[src/rtl/tx_link_scheduler.sv]
// tx_link_scheduler: token-ring transmit scheduler. Merges the forward (RX)
// path and local injection into one registered transmit stage, granting local
// traffic only while this node holds the token (at most MAX_BURST words per
// hold). Optional statistics counters are built when TXARB_STATS_EN is defined.
module tx_link_scheduler #(
  parameter int unsigned MAX_BURST  = 4,
  parameter int unsigned INIT_TOKEN = 0
) (
  input  logic        Clk_R,
  input  logic        Rst,
  input  logic        Fwd_Valid,
  input  logic [54:0] Fwd_Data,
  output logic        Fwd_Ready,
  input  logic        Local_Valid,
  input  logic [54:0] Local_Data,
  output logic        Local_Ready,
  output logic        TX_Data_Valid,
  output logic [54:0] TX_Data,
  input  logic        TX_Data_Ready
`ifdef TXARB_STATS_EN
  ,
  output logic [15:0] Local_Sent_Cnt,
  output logic [15:0] Token_Pass_Cnt
`endif
);

  typedef enum logic [1:0] {IDLE, HOLD, RELEASE} state_e;

  localparam logic [54:0] TOKEN_RST  = 55'h40_0000_0000_0000;
  localparam logic [54:0] LOCAL_MASK = {1'b0, {54{1'b1}}};
  localparam logic [3:0]  BURST_MAX  = 4'(MAX_BURST);

  state_e      state_q, state_d;
  logic        tx_valid_q, tx_valid_d;
  logic [54:0] tx_data_q, tx_data_d;
  logic [54:0] token_q, token_d;
  logic [3:0]  burst_q, burst_d;
  logic        last_local_q, last_local_d;

  logic        out_free;
  logic        fwd_is_token;
  logic        fwd_rdy;
  logic        loc_rdy;
  logic        tok_emit;
  logic [3:0]  burst_inc;

  assign out_free     = !tx_valid_q || TX_Data_Ready;
  assign fwd_is_token = Fwd_Data[54];
  assign burst_inc    = burst_q + 4'd1;

  // Next-state, arbitration and output-register load
  always_comb begin
    state_d      = state_q;
    tx_valid_d   = tx_valid_q;
    tx_data_d    = tx_data_q;
    token_d      = token_q;
    burst_d      = burst_q;
    last_local_d = last_local_q;
    fwd_rdy      = 1'b0;
    loc_rdy      = 1'b0;
    tok_emit     = 1'b0;

    // A free register with nothing loaded this cycle goes empty.
    if (out_free) tx_valid_d = 1'b0;

    unique case (state_q)
      IDLE: begin
        if (Fwd_Valid && fwd_is_token) begin
          // Token capture does not need the output register.
          fwd_rdy = 1'b1;
          token_d = Fwd_Data;
          state_d = Local_Valid ? HOLD : RELEASE;
        end else if (Fwd_Valid && out_free) begin
          fwd_rdy    = 1'b1;
          tx_valid_d = 1'b1;
          tx_data_d  = Fwd_Data;
        end
      end

      HOLD: begin
        if (out_free) begin
          if (Local_Valid && (!(Fwd_Valid && !fwd_is_token) || !last_local_q)) begin
            loc_rdy      = 1'b1;
            tx_valid_d   = 1'b1;
            tx_data_d    = Local_Data & LOCAL_MASK;
            last_local_d = 1'b1;
            burst_d      = burst_inc;
            if (burst_inc == BURST_MAX) state_d = RELEASE;
          end else if (Fwd_Valid && !fwd_is_token) begin
            fwd_rdy      = 1'b1;
            tx_valid_d   = 1'b1;
            tx_data_d    = Fwd_Data;
            last_local_d = 1'b0;
          end
          if (!Local_Valid) state_d = RELEASE;
        end
      end

      RELEASE: begin
        if (out_free) begin
          tx_valid_d = 1'b1;
          tx_data_d  = token_q;
          burst_d    = '0;
          tok_emit   = 1'b1;
          state_d    = IDLE;
        end
      end

      default: state_d = IDLE;
    endcase
  end

  assign Fwd_Ready     = fwd_rdy && !Rst;
  assign Local_Ready   = loc_rdy && !Rst;
  assign TX_Data_Valid = tx_valid_q;
  assign TX_Data       = tx_data_q;

  // State and datapath registers with synchronous reset
  always_ff @(posedge Clk_R) begin
    if (Rst) begin
      state_q      <= (INIT_TOKEN != 0) ? HOLD : IDLE;
      tx_valid_q   <= 1'b0;
      tx_data_q    <= '0;
      token_q      <= (INIT_TOKEN != 0) ? TOKEN_RST : '0;
      burst_q      <= '0;
      last_local_q <= 1'b0;
    end else begin
      state_q      <= state_d;
      tx_valid_q   <= tx_valid_d;
      tx_data_q    <= tx_data_d;
      token_q      <= token_d;
      burst_q      <= burst_d;
      last_local_q <= last_local_d;
    end
  end

`ifdef TXARB_STATS_EN
  logic [15:0] local_cnt_q, local_cnt_d;
  logic [15:0] token_cnt_q, token_cnt_d;

  // Saturating traffic counters
  always_comb begin
    local_cnt_d = local_cnt_q;
    token_cnt_d = token_cnt_q;
    if (loc_rdy && Local_Valid && (local_cnt_q != '1)) local_cnt_d = local_cnt_q + 16'd1;
    if (tok_emit && (token_cnt_q != '1)) token_cnt_d = token_cnt_q + 16'd1;
  end

  // Counter registers
  always_ff @(posedge Clk_R) begin
    if (Rst) begin
      local_cnt_q <= '0;
      token_cnt_q <= '0;
    end else begin
      local_cnt_q <= local_cnt_d;
      token_cnt_q <= token_cnt_d;
    end
  end

  assign Local_Sent_Cnt = local_cnt_q;
  assign Token_Pass_Cnt = token_cnt_q;
`endif

endmodule
[config.mk]
export PLATFORM = ihp-sg13g2
export DESIGN_NAME = tx_link_scheduler
export DESIGN_NICKNAME = d
export VERILOG_FILES = /design/src/rtl/tx_link_scheduler.sv
export SDC_FILE = /design/constraint.sdc
export NUM_CORES = 1
export LEC_CHECK = 0
export BUFFER_PORTS_ARGS = -buffer_cell sg13g2_buf_2
export CAP_MARGIN = 0
export CORE_ASPECT_RATIO = 0.7
export CORE_MARGIN = 20
export CORE_UTILIZATION = 54
export CTS_CLUSTER_SIZE = 4
export DETAILED_ROUTE_END_ITERATION = 6
export PLACE_DENSITY = 0.94
export SLEW_MARGIN = 30
export SYNTH_ARGS = -nofsm -noshare
export SYNTH_HDL_FRONTEND = slang
export SYNTH_SLANG_ARGS = --single-unit
[constraint.sdc]
create_clock -name Clk_R -period 1.25 [get_ports Clk_R]
set_input_delay 0.0625 -clock Clk_R [delete_from_list [all_inputs] [get_ports Clk_R]]
set_output_delay 0.0625 -clock Clk_R [all_outputs]
set_load 0.03 [all_outputs]
Word-level counts from Yosys, hierarchy flattened --
Index checks and enable logic that the tools add are counted.
Word-level totals: register bits 118, input bits 115, output and inout port bits 58, logic and storage cells 79
Cells by class: mux-type cells 38, equal/unequal tests 12, reduce and logical (&&, ||, !) cells 22, $add $sub $neg 1
Operator list (count):
- two-way mux 55 bit | 6
- one-hot mux 55 bit (3 select lines) | 1
- two-way mux 1 bit | 17
- two-way mux 2 bit | 7
- two-way mux 4 bit | 3
- inequality test 2 bit (second input constant) | 6
- inequality test 3 bit (second input constant) | 3
- one-hot mux 4 bit (2 select lines) | 1
- logical AND 1 bit | 6
- one-hot mux 2 bit (3 select lines) | 1
- AND reduction 6 bit | 1
- zero test 1 bit | 5
- AND reduction 5 bit | 1
- adder 4 x 1 -> 4 bit (second input constant) | 1
- == test 4 x 3 -> 1 bit (second input constant) | 1
- AND reduction 4 bit | 1
- nonzero test 2 bit | 2
- one-hot mux 1 bit (3 select lines) | 1
- AND reduction 3 bit | 1
- nonzero test 3 bit | 1
- == test 2 x 1 -> 1 bit (second input constant) | 1
- == test 2 bit (second input constant) | 1
- zero test 2 bit | 1
- logical OR 1 bit | 2
- other kinds (2) | 2

Depth between registers and ports, before layout --
Gate-level depths: netlist (run 1).
word-level depth 9, mapped depth 9, gate-level depth less buffers 5

Worst setup path after synthesis (run 1) --
OpenSTA, ideal clock, no wires.
path type reg-to-reg, start point register state_q[1], end point register tx_data_q[27] (netlist: TX_Data[27]), data required time 1.112 ns, cell stages (with the launch flop) 10, setup time 0.138 ns, slack 0.169 ns, buffers on the path 5, arrival 0.943 ns, clock period less this slack 1.081 ns, path through dfrbpq_1 -> buf_8 -> inv_4 -> nor2_1 -> buf_4 -> o21ai_1 -> buf_4 -> buf_4 -> buf_2 -> a221oi_1
On the way: longest elaborated chain between the ends 3, elaborated cells between the ends (all ways) 11, those cells by class eq/ne (7); mux (1); reduce/logical (3)
RTL lines:
- start: declaration | RTL line 33 | state_e state_q, state_d;
- start signal: assignment | RTL line 121 | state_q <= (INIT_TOKEN != 0) ? HOLD : IDLE;
- start signal: assignment | RTL line 128 | state_q <= state_d;
- == test 2 x 1 -> 1 bit, or another cell as far along | RTL line 66 | unique case (state_q)
- inequality test 3 bit (no line), or another cell as far along
- AND reduction 6 bit (no line)
- end signal: assignment | RTL line 130 | tx_data_q <= tx_data_d;
- end: declaration | RTL line 35 | logic [54:0] tx_data_q, tx_data_d;
Parallel ways exist; a longest one is shown, timed or not. A chain may end at the register's enable or synchronous reset.

Worst setup path in the final report (run 1) --
start point register last_local_q, end point register tx_data_q[38] (netlist: TX_Data[38])
On the way: longest elaborated chain between the ends 6, elaborated cells between the ends (all ways) 8, those cells by class eq/ne (1); mux (3); reduce/logical (4)
RTL lines:
- start: declaration | RTL line 38 | logic last_local_q, last_local_d;
- start signal: assignment | RTL line 133 | last_local_q <= last_local_d;
- zero test 1 bit * | RTL line 82 | if (Local_Valid && (!(Fwd_Valid && !fwd_is_token) || !last_local_q)) begin
- logical OR 1 bit * | RTL line 82
- logical AND 1 bit * | RTL line 82
- two-way mux 55 bit | RTL line 82
- two-way mux 55 bit | RTL line 81 | if (out_free) begin
- one-hot mux 55 bit (3 select lines) | RTL line 66
Mark *: on every way between the ends. The rest lies on a longest branch, timed or not. The select of a mux whose other input is x is not followed.

==> impl_metrics.toml, run 1 <==
[timing]
rsz0062_at_grt = "yes"
post-route-period-util_pct = 106
period_minus_slack_ns = 1.33
hold_viol = 0
max_clock_freq_mhz = 752
fin_skew_ns = 0.00964
worstMarginPinSlew_ns = 0.221
setup_ws_ns = -0.0803
slew_headroom_pct = 91.2
whs_ns = 0.0948
finalSetupViolCount = 30
setup_tns_ns = -0.778
drv_slew = 0
drv_fanout = 1

[critical_path]
worst_ep_required_time_ns = 1.45
r2r-end = "TX_Data[38]$_SDFFE_PP0P_"
start_kind = "flip-flop"
critPathMaxFanout = 8
critPathKind = "reg -> reg"
worstPathArrival_ns = 1.53
end_kind = "flip-flop"
worstRegToRegCells = 7
r2r_start = "last_local_q$_SDFFE_PP0P_"
startpoint = "last_local_q$_SDFFE_PP0P_"
r2r_slack_ns = -0.08

[global_route]
grt_antenna_before_repair = 0
grt_use_total_pct = 15.9
first_global_vias = 7384
grt_max_degree = 17
grt_overflow = 0
grt_pass1_wl_um = 59200

[cells_and_area]
drive_gt1_share_pct = 31.0
insertedDiodeCount = 0
multi_input_area_mm2 = 0.00404
seq_area_mm2 = 0.00579
finalNetCount = 1256
syn_to_final_growth_pct = 62.6
design_area_mm2 = 0.0176
fillers = 443

[synthesis]
synth.distinct_cells = 29
ys_ff_latch = 118
seq_area_frac_synth_pct = 53.3
ys_top_cells_by_count = "118 x dfrbpq_1, 115 x nand2_1, 71 x a21oi_1"
synth_top_area_share_pct = 53.3
synth_compound_area_share_pct = 25.7
synthXorXnorAreaFrac_pct = 0
syn_inst = 626
syn_avg_cell_area_um2 = 17.3
synthMuxAreaShare_pct = 0
synth_area_leaders = "dfrbpq_1 53%, nand2_1 7.7%, a221oi_1 7.1%"
yosys.area_share.simple_pct = 11.1
ys.flop_type = "dfrbpq_1"
yosysWarnings = 1
synth_comb_area_leader = "compound AO/OA/AOI/OAI gates"
synth_area_mm2 = 0.0108
yosysTopAreaCell = "dfrbpq_1"
yosysMostFrequentCell = "dfrbpq_1"

[place]
gp_congestion = 0.590
place_hpwl_um = 21600
io_buffers = 171
placed_area_mm2 = 0.0136

[detailed_routing]
antenna_left = 0
vias = 7934
wl_per_cell_um = 38.0
via_per_inst = 6.91
routed_wirelength_um = 43700
drc = 0
drt_iter0_drc = 1184
drt-pass1-iter-count = 5

[die]
coreArea_mm2 = 0.0192
n_tap_cell = 0
dieArea_mm2 = 0.0332
die_x_um = 209
dieHeight_um = 159
start_util_pct = 56.6
io_pins = 173
rows = 30

[worst_hold_path]
hp-class = "in -> reg"
min_to = "TX_Data_Valid$_SDFF_PP0_"
whs_path_depth = 5
min_from = "Fwd_Valid"

[power]
seqPwrFrac_pct = 43.4
clockPowerShare_pct = 42.3
irDropWorstVdd_mv = 27.7
p_int_uw = 10100
switchingPower_uw = 2820
p_sw_share_pct = 21.8
p_comb_share_pct = 14.2
power.density_mw_per_mm2 = 734
p_leak_uw = 0.307

[cts]
clk_path_buf_depth = 3
ctsRootBufferMaster = "buf_8"
h-tree-depth = 5
cts_made_buffers = 49
numClockSinks = 118
cts_tree = "done"
clock_latency_ns = 0.37
clkTransAtPathRegs_ns = 0.03

[outcome]
status = "complete, but fails checks"
violations = "max-fanout violations, negative setup slack"

[run]
drv_cap = 0
[area by class of cell]
type | count | share of cell area (%)
sequential | 118 | 32.8
timing repair buffer | 408 | 28.8
multi-input combinational | 389 | 22.9
clock buffer | 49 | 8.53
tie | 118 | 4.86
inverter | 57 | 1.79
clock inverter | 10 | 0.309
[flip-flops by register name (all words and copies together), names as in the netlist]
signal	cells
state_q	2
token_q	55
last_local_q	1
TX_Data_Valid	1
burst_q	4
TX_Data	55
[worst max-delay path, cell delays in order, from the launching register on]
cell	delay (ns)
dfrbpq_2	0.20
nand3b_1	0.14
and3_2	0.16
nor2_2	0.16
buf_8	0.14
buf_8	0.09
a21oi_1	0.07
a221oi_1	0.20
[placed cells by master (no fill, tap or decap), drive strengths merged]
master / count
nand2: 115
and2: 2
a21oi: 120
or3: 2
or2: 1
a22oi: 56
and3: 1
o21ai: 5
buf: 348
and4: 1
nor3: 4
nor2: 10
nand3: 8
dfrbpq: 118
tiehi: 118
dlygate4sd3: 109
nand3b: 1
inv: 67
nor2b: 2
nand2b: 4
nor4: 3
a221oi: 53
a21o: 1
[through the flow]
step	worst slack, ns	utilization, %	total power (uW)	instances
2_1_floorplan	0.169	-	6340	743
3_3_place_gp	-0.0178	71.2	6870	958
3_5_place_dp	-0.0767	71.2	6910	958
4_1_cts	0.00275	88.9	12400	1131
5_1_grt	-0.0865	92.0	13200	1149
6_report	-0.0803	92.0	12900	1149
[how the worst max path moves through the flow]
stage                                to  slack [ns]
6_report       TX_Data[38]$_SDFFE_PP0P_       -0.08
2_1_floorplan  TX_Data[27]$_SDFFE_PP0P_        0.17
4_1_cts         TX_Data[8]$_SDFFE_PP0P_       0.003
3_5_place_dp   TX_Data[15]$_SDFFE_PP0P_       -0.08
3_3_place_gp   TX_Data[15]$_SDFFE_PP0P_       -0.02
5_1_grt        TX_Data[12]$_SDFFE_PP0P_       -0.09
[power by group through the flow]
stage	registers (uW)	logic, uW	clock network [uW]
floorplan	5770	573	0
global placement	5610	1260	0
detailed placement	5620	1290	0
CTS	5590	1530	5320
global route	5630	1920	5620
finish	5620	1840	5480
[layer usage]
metal	vias up	track usage (%)	routed length, um
Metal1	3245	-	-
Metal2	3734	41.8	20300
Metal3	924	21.3	16500
Metal4	31	3.15	6670
Metal5	-	0	153
[what timing repair did]
item,4_1_cts,5_1_grt
pin swaps,5,48
setup buffers,5,19
hold buffers,109,0
hold endpoints to repair,109,0
cloned,0,0
gates resized for setup,5,69
setup endpoints to repair,43,111
[cell families after synthesis]
kind of cell | Yosys count
AO/OA/AOI/OAI | 235
flip-flops | 118
buffers and inverters | 118
AND/OR/NAND/NOR | 154
other | 1
(Power assumes the default switching activity.)
==> inputs of run 2 (changes only) <==
PLACE_DENSITY = default   (was 0.94)
PLACE_DENSITY_LB_ADDON = 0.05   (was default)
==> impl_metrics.toml, run 2 (synthesized netlist as in run 1, its figures left out) <==
[outcome]
status = "complete, but fails checks"
violations = "max-fanout violations, negative setup slack"

[critical_path]
worstPathArrival_ns = 1.51
end_kind = "flip-flop"
r2r-end = "TX_Data[10]$_SDFFE_PP0P_"
r2r_slack_ns = -0.08
worst_ep_required_time_ns = 1.42
startpoint = "Local_Valid"
r2r_start = "last_local_q$_SDFFE_PP0P_"
critPathMaxFanout = 8
start_kind = "primary input"
worstRegToRegCells = 7
critPathKind = "in -> reg"

[detailed_routing]
wl_metal4_um = 3630
via_per_inst = 6.34
drt_iter0_drc = 755
dr_wl_metal3_um = 14400
routed_wirelength_um = 36900
metal2_length_um = 18800
drc = 0
vias = 7241
wl_per_cell_um = 32.3
antenna_left = 0
drt-pass1-iter-count = 5

[cts]
clock_latency_ns = 0.37
h-tree-depth = 5
ctsRootBufferMaster = "buf_8"
numClockSinks = 118
cts_tree = "done"
clk_path_buf_depth = 3
cts_made_buffers = 49
clkTransAtPathRegs_ns = 0.03

[die]
n_tap_cell = 0
io_pins = 173
die_x_um = 209
start_util_pct = 56.6
dieHeight_um = 159
dieArea_mm2 = 0.0332
rows = 30
coreArea_mm2 = 0.0192

[worst_hold_path]
min_to = "TX_Data[52]$_SDFFE_PP0P_"
hp-class = "in -> reg"
whs_path_depth = 3
min_from = "Rst"

[timing]
post-route-period-util_pct = 107
slew_headroom_pct = 89.0
fin_skew_ns = 0.00792
setup_ws_ns = -0.0828
drv_slew = 0
period_minus_slack_ns = 1.33
finalSetupViolCount = 3
rsz0062_at_grt = "yes"
max_clock_freq_mhz = 750
hold_viol = 0
worstMarginPinSlew_ns = 0.276
whs_ns = 0.0338
drv_fanout = 1

[cells_and_area]
fillers = 505
syn_to_final_growth_pct = 60.0
finalNetCount = 1250
layout_common_cells = "190 x buf_2, 118 x tiehi, 115 x dfrbpq_1"
insertedDiodeCount = 0
mostFrequentLayoutCell = "buf_2"
drive_gt1_share_pct = 29.2

[global_route]
grt_overflow = 0
grt_pass1_wl_um = 51900
grt_use_total_pct = 13.6
grt_antenna_before_repair = 0
grt_max_degree = 17
first_global_vias = 6881

[place]
gp_congestion = 0.560
io_buffers = 171
place_hpwl_um = 21700

[power]
p_leak_uw = 0.307
irDropWorstVdd_mv = 9.38
finalPower_uw = 12800
power.density_mw_per_mm2 = 735

[run]
drv_cap = 0
==> run 2: cell count changes in the layout (fill, tap and decap cells not counted), sizes merged <==
cell,before,now
buf,348,343
dlygate4sd3,109,108
==> run 2: worst max path at each step <==
stage / slack, ns / end / cells after the start
2_1_floorplan: 0.17 / TX_Data[27]$_SDFFE_PP0P_ / 9
3_3_place_gp: 0.05 / TX_Data[16]$_SDFFE_PP0P_ / 7
3_5_place_dp: -0.03 / TX_Data[43]$_SDFFE_PP0P_ / 7
4_1_cts: 0.00002 / TX_Data[5]$_SDFFE_PP0P_ / 7
5_1_grt: -0.10 / TX_Data[10]$_SDFFE_PP0P_ / 8
6_report: -0.08 / TX_Data[10]$_SDFFE_PP0P_ / 10
==> run 2: timing repair <==
action | 4_1_cts | 5_1_grt
gates resized for setup | 5 | 43
endpoints found under the hold margin | 109 | 0
setup buffers | 2 | 16
pin swaps | 3 | 17
endpoints found under the setup margin | 18 | 63
hold buffers | 108 | 0
==> run 2: area by class of cell <==
class,count,area (um^2),share of cell area [%]
clock buffer,49,1500,8.67
inverter,57,316,1.82
sequential,118,5790,33.3
clock inverter,10,54.4,0.314
multi-input combinational,389,4020,23.2
tie,118,856,4.93
timing repair buffer,402,4820,27.8
==> run 2: through the flow <==
stage / area (um^2) / utilization [%] / setup slack [ns] / instances / setup TNS, ns
final: 17400 / 90.6 / -0.0828 / 1143 / -0.103
after global routing: 17400 / 90.6 / -0.105 / 1143 / -0.444
after CTS: 17000 / 88.6 / 0.0000219 / 1127 / 0
after detailed placement: 13600 / 71.1 / -0.0347 / 958 / -0.0678
after global placement: 13600 / 71.1 / 0.0500 / 958 / 0
after floorplan: 11700 / - / 0.169 / 743 / 0
==> run 2: worst max-delay path, stage by stage <==
cell and delay (ns):
dlygate4sd3_1 0.38, buf_2 0.13, nand2_2 0.06, a21oi_2 0.07
o21ai_1 0.16, buf_8 0.13, buf_8 0.09, buf_1 0.12
a21oi_2 0.04, a221oi_1 0.26
==> run 2: power by group <==
part	switching, uW	internal (uW)
Combinational	926	751
Sequential	124	5480
Clock	1670	3810
==> run 2: routing by layer <==
layer / vias up / global-route usage (%) / share of wire, %
Metal2: 3448 / 36.4 / 51
Metal3: 553 / 19.2 / 39
Metal5: - / 0 / 0.13
Metal1: 3234 / - / -
Metal4: 6 / 0.887 / 9.8
==> inputs of run 3 (changes only) <==
CORE_MARGIN = default   (was 20)
CTS_BUF_LIST = sg13g2_buf_16   (was default)
PLACE_DENSITY = 0.87   (was default)
PLACE_DENSITY_LB_ADDON = default   (was 0.05)
==> impl_metrics.toml, run 3 (synthesized netlist as in run 1, its figures left out) <==
[timing]
finalSetupViolCount = 60
rsz0062_at_grt = "yes"
drv_slew = 0
worstMarginPinSlew_ns = 0.250
slew_headroom_pct = 90.0
whs_ns = 0.0178
drv_fanout = 1
post-route-period-util_pct = 113
max_clock_freq_mhz = 705
setup_ws_ns = -0.169
period_minus_slack_ns = 1.42
hold_viol = 0
fin_skew_ns = 0.0120

[detailed_routing]
routed_wirelength_um = 40100
wl_per_cell_um = 36.3
vias = 7505
drt_iter0_drc = 923
via_per_inst = 6.78
antenna_left = 0
drt-pass1-iter-count = 5
drc = 0

[critical_path]
critPathSlowestCell = "dfrbpq_2"
crit_path_cell_trace = "nand3b_1 -> and3_2 -> nor2_2 -> buf_8 -> buf_16 -> buf_1 -> a21oi_2 -> a221oi_1"
critPathTopFamily = "simple AND/OR/NAND/NOR gates"
critPathMaxFanout = 8
critPathBufInv = 3
critPathKind = "reg -> reg"
critPathMaxStageDelay_ns = 0.19
worstPathArrival_ns = 1.55
worst_ep_required_time_ns = 1.38
end_kind = "flip-flop"
start_kind = "flip-flop"
r2r_slack_ns = -0.17

[global_route]
grt_max_degree = 17
grt_use_total_pct = 15.3
grt_overflow = 0
grt_pass1_wl_um = 54100
first_global_vias = 6890
grt_antenna_before_repair = 0

[die]
coreArea_mm2 = 0.0192
dieArea_mm2 = 0.0314
n_tap_cell = 0
dieHeight_um = 154
io_pins = 173
rows = 30
die_x_um = 204
start_util_pct = 56.6

[place]
gp_congestion = 0.556
post-place-ws_ns = -0.0121
place_hpwl_um = 20600
dp.cells = 961
io_buffers = 171

[cells_and_area]
insertedDiodeCount = 0
syn_to_final_growth_pct = 62.2
mostFrequentLayoutCell = "buf_2"
stdcell_count = 1107
finalNetCount = 1214
drive_gt1_share_pct = 31.8
layout_common_cells = "196 x buf_2, 118 x tiehi, 115 x dfrbpq_1"

[worst_hold_path]
hp-class = "in -> reg"

[cts]
clkTransAtPathRegs_ns = 0.02
cts_tree = "done"
h-tree-depth = 5
numClockSinks = 118
ctsRootBufferMaster = "buf_16"
cts_made_buffers = 49
clock_latency_ns = 0.29
clk_path_buf_depth = 3

[outcome]
violations = "max-fanout violations, negative setup slack"
status = "complete, but fails checks"

[power]
irDropWorstVdd_mv = 24.2
power.density_mw_per_mm2 = 855
p_leak_uw = 0.320

[run]
drv_cap = 0
==> run 3: cell count changes in the layout (fill, tap and decap cells not counted) <==
cell,before,now
a21oi_2,51,54
dlygate4sd3_1,108,58
nor3_2,1,0
buf_8,56,31
buf_16,20,55
nor3_1,3,4
a21oi_1,69,66
buf_2,190,196
buf_1,70,68
==> run 3: report_power, final <==
part	switching, uW	internal, uW	total [uW]
logic	969	750	1720
registers	135	5490	5630
clock network	2000	5690	7690
total	3100	11900	15000
==> run 3: cell type report <==
cell class	instances	area, um^2
multi-input combinational	389	4030
clock buffer	49	2220
timing repair buffer	366	4320
sequential	118	5790
clock inverter	10	54.4
fill	412	1570
tie	118	856
inverter	57	316
==> run 3: worst paths after layout <==
kind | cells after the start | end | from
worst max-delay path | 8 | TX_Data[24]$_SDFFE_PP0P_ | last_local_q$_SDFFE_PP0P_
worst min-delay path | 3 | TX_Data[42]$_SDFFE_PP0P_ | Local_Data[42]
worst max register to register | 8 | TX_Data[24]$_SDFFE_PP0P_ | last_local_q$_SDFFE_PP0P_
worst min register to register | 2 | TX_Data[12]$_SDFFE_PP0P_ | TX_Data[12]$_SDFFE_PP0P_
==> run 3: worst register-to-register path: cells and delay by family, from the launching register on <==
kind	cells	stage delay [ns]
buf+inv	3	0.31
compound gates	2	0.22
flops	1	0.19
simple gates	3	0.54
==> run 3: timing repair <==
item,4_1_cts,5_1_grt
hold buffers,58,0
pin swaps,6,88
resized for setup,8,56
setup endpoints to repair,33,75
hold endpoints to repair,75,0
setup buffers,2,27
==> run 3: through the flow <==
stage	cell area [um^2]	total power [uW]	TNS [ns]	util, %
after floorplan	11700	6340	0	-
after global placement	13700	6880	0	71.4
after detailed placement	13700	6920	-0.0151	71.4
after CTS	17000	14600	-0.215	88.5
after global routing	17600	15300	-7.95	91.8
final	17600	15000	-4.45	91.8
==> run 3: routing by layer <==
layer	global-route usage (%)	routed length, um	up-vias
Metal1	-	-	3165
Metal2	40.8	19100	3537
Metal4	1.55	5530	22
Metal3	21.3	15400	781
Metal5	0	115	-
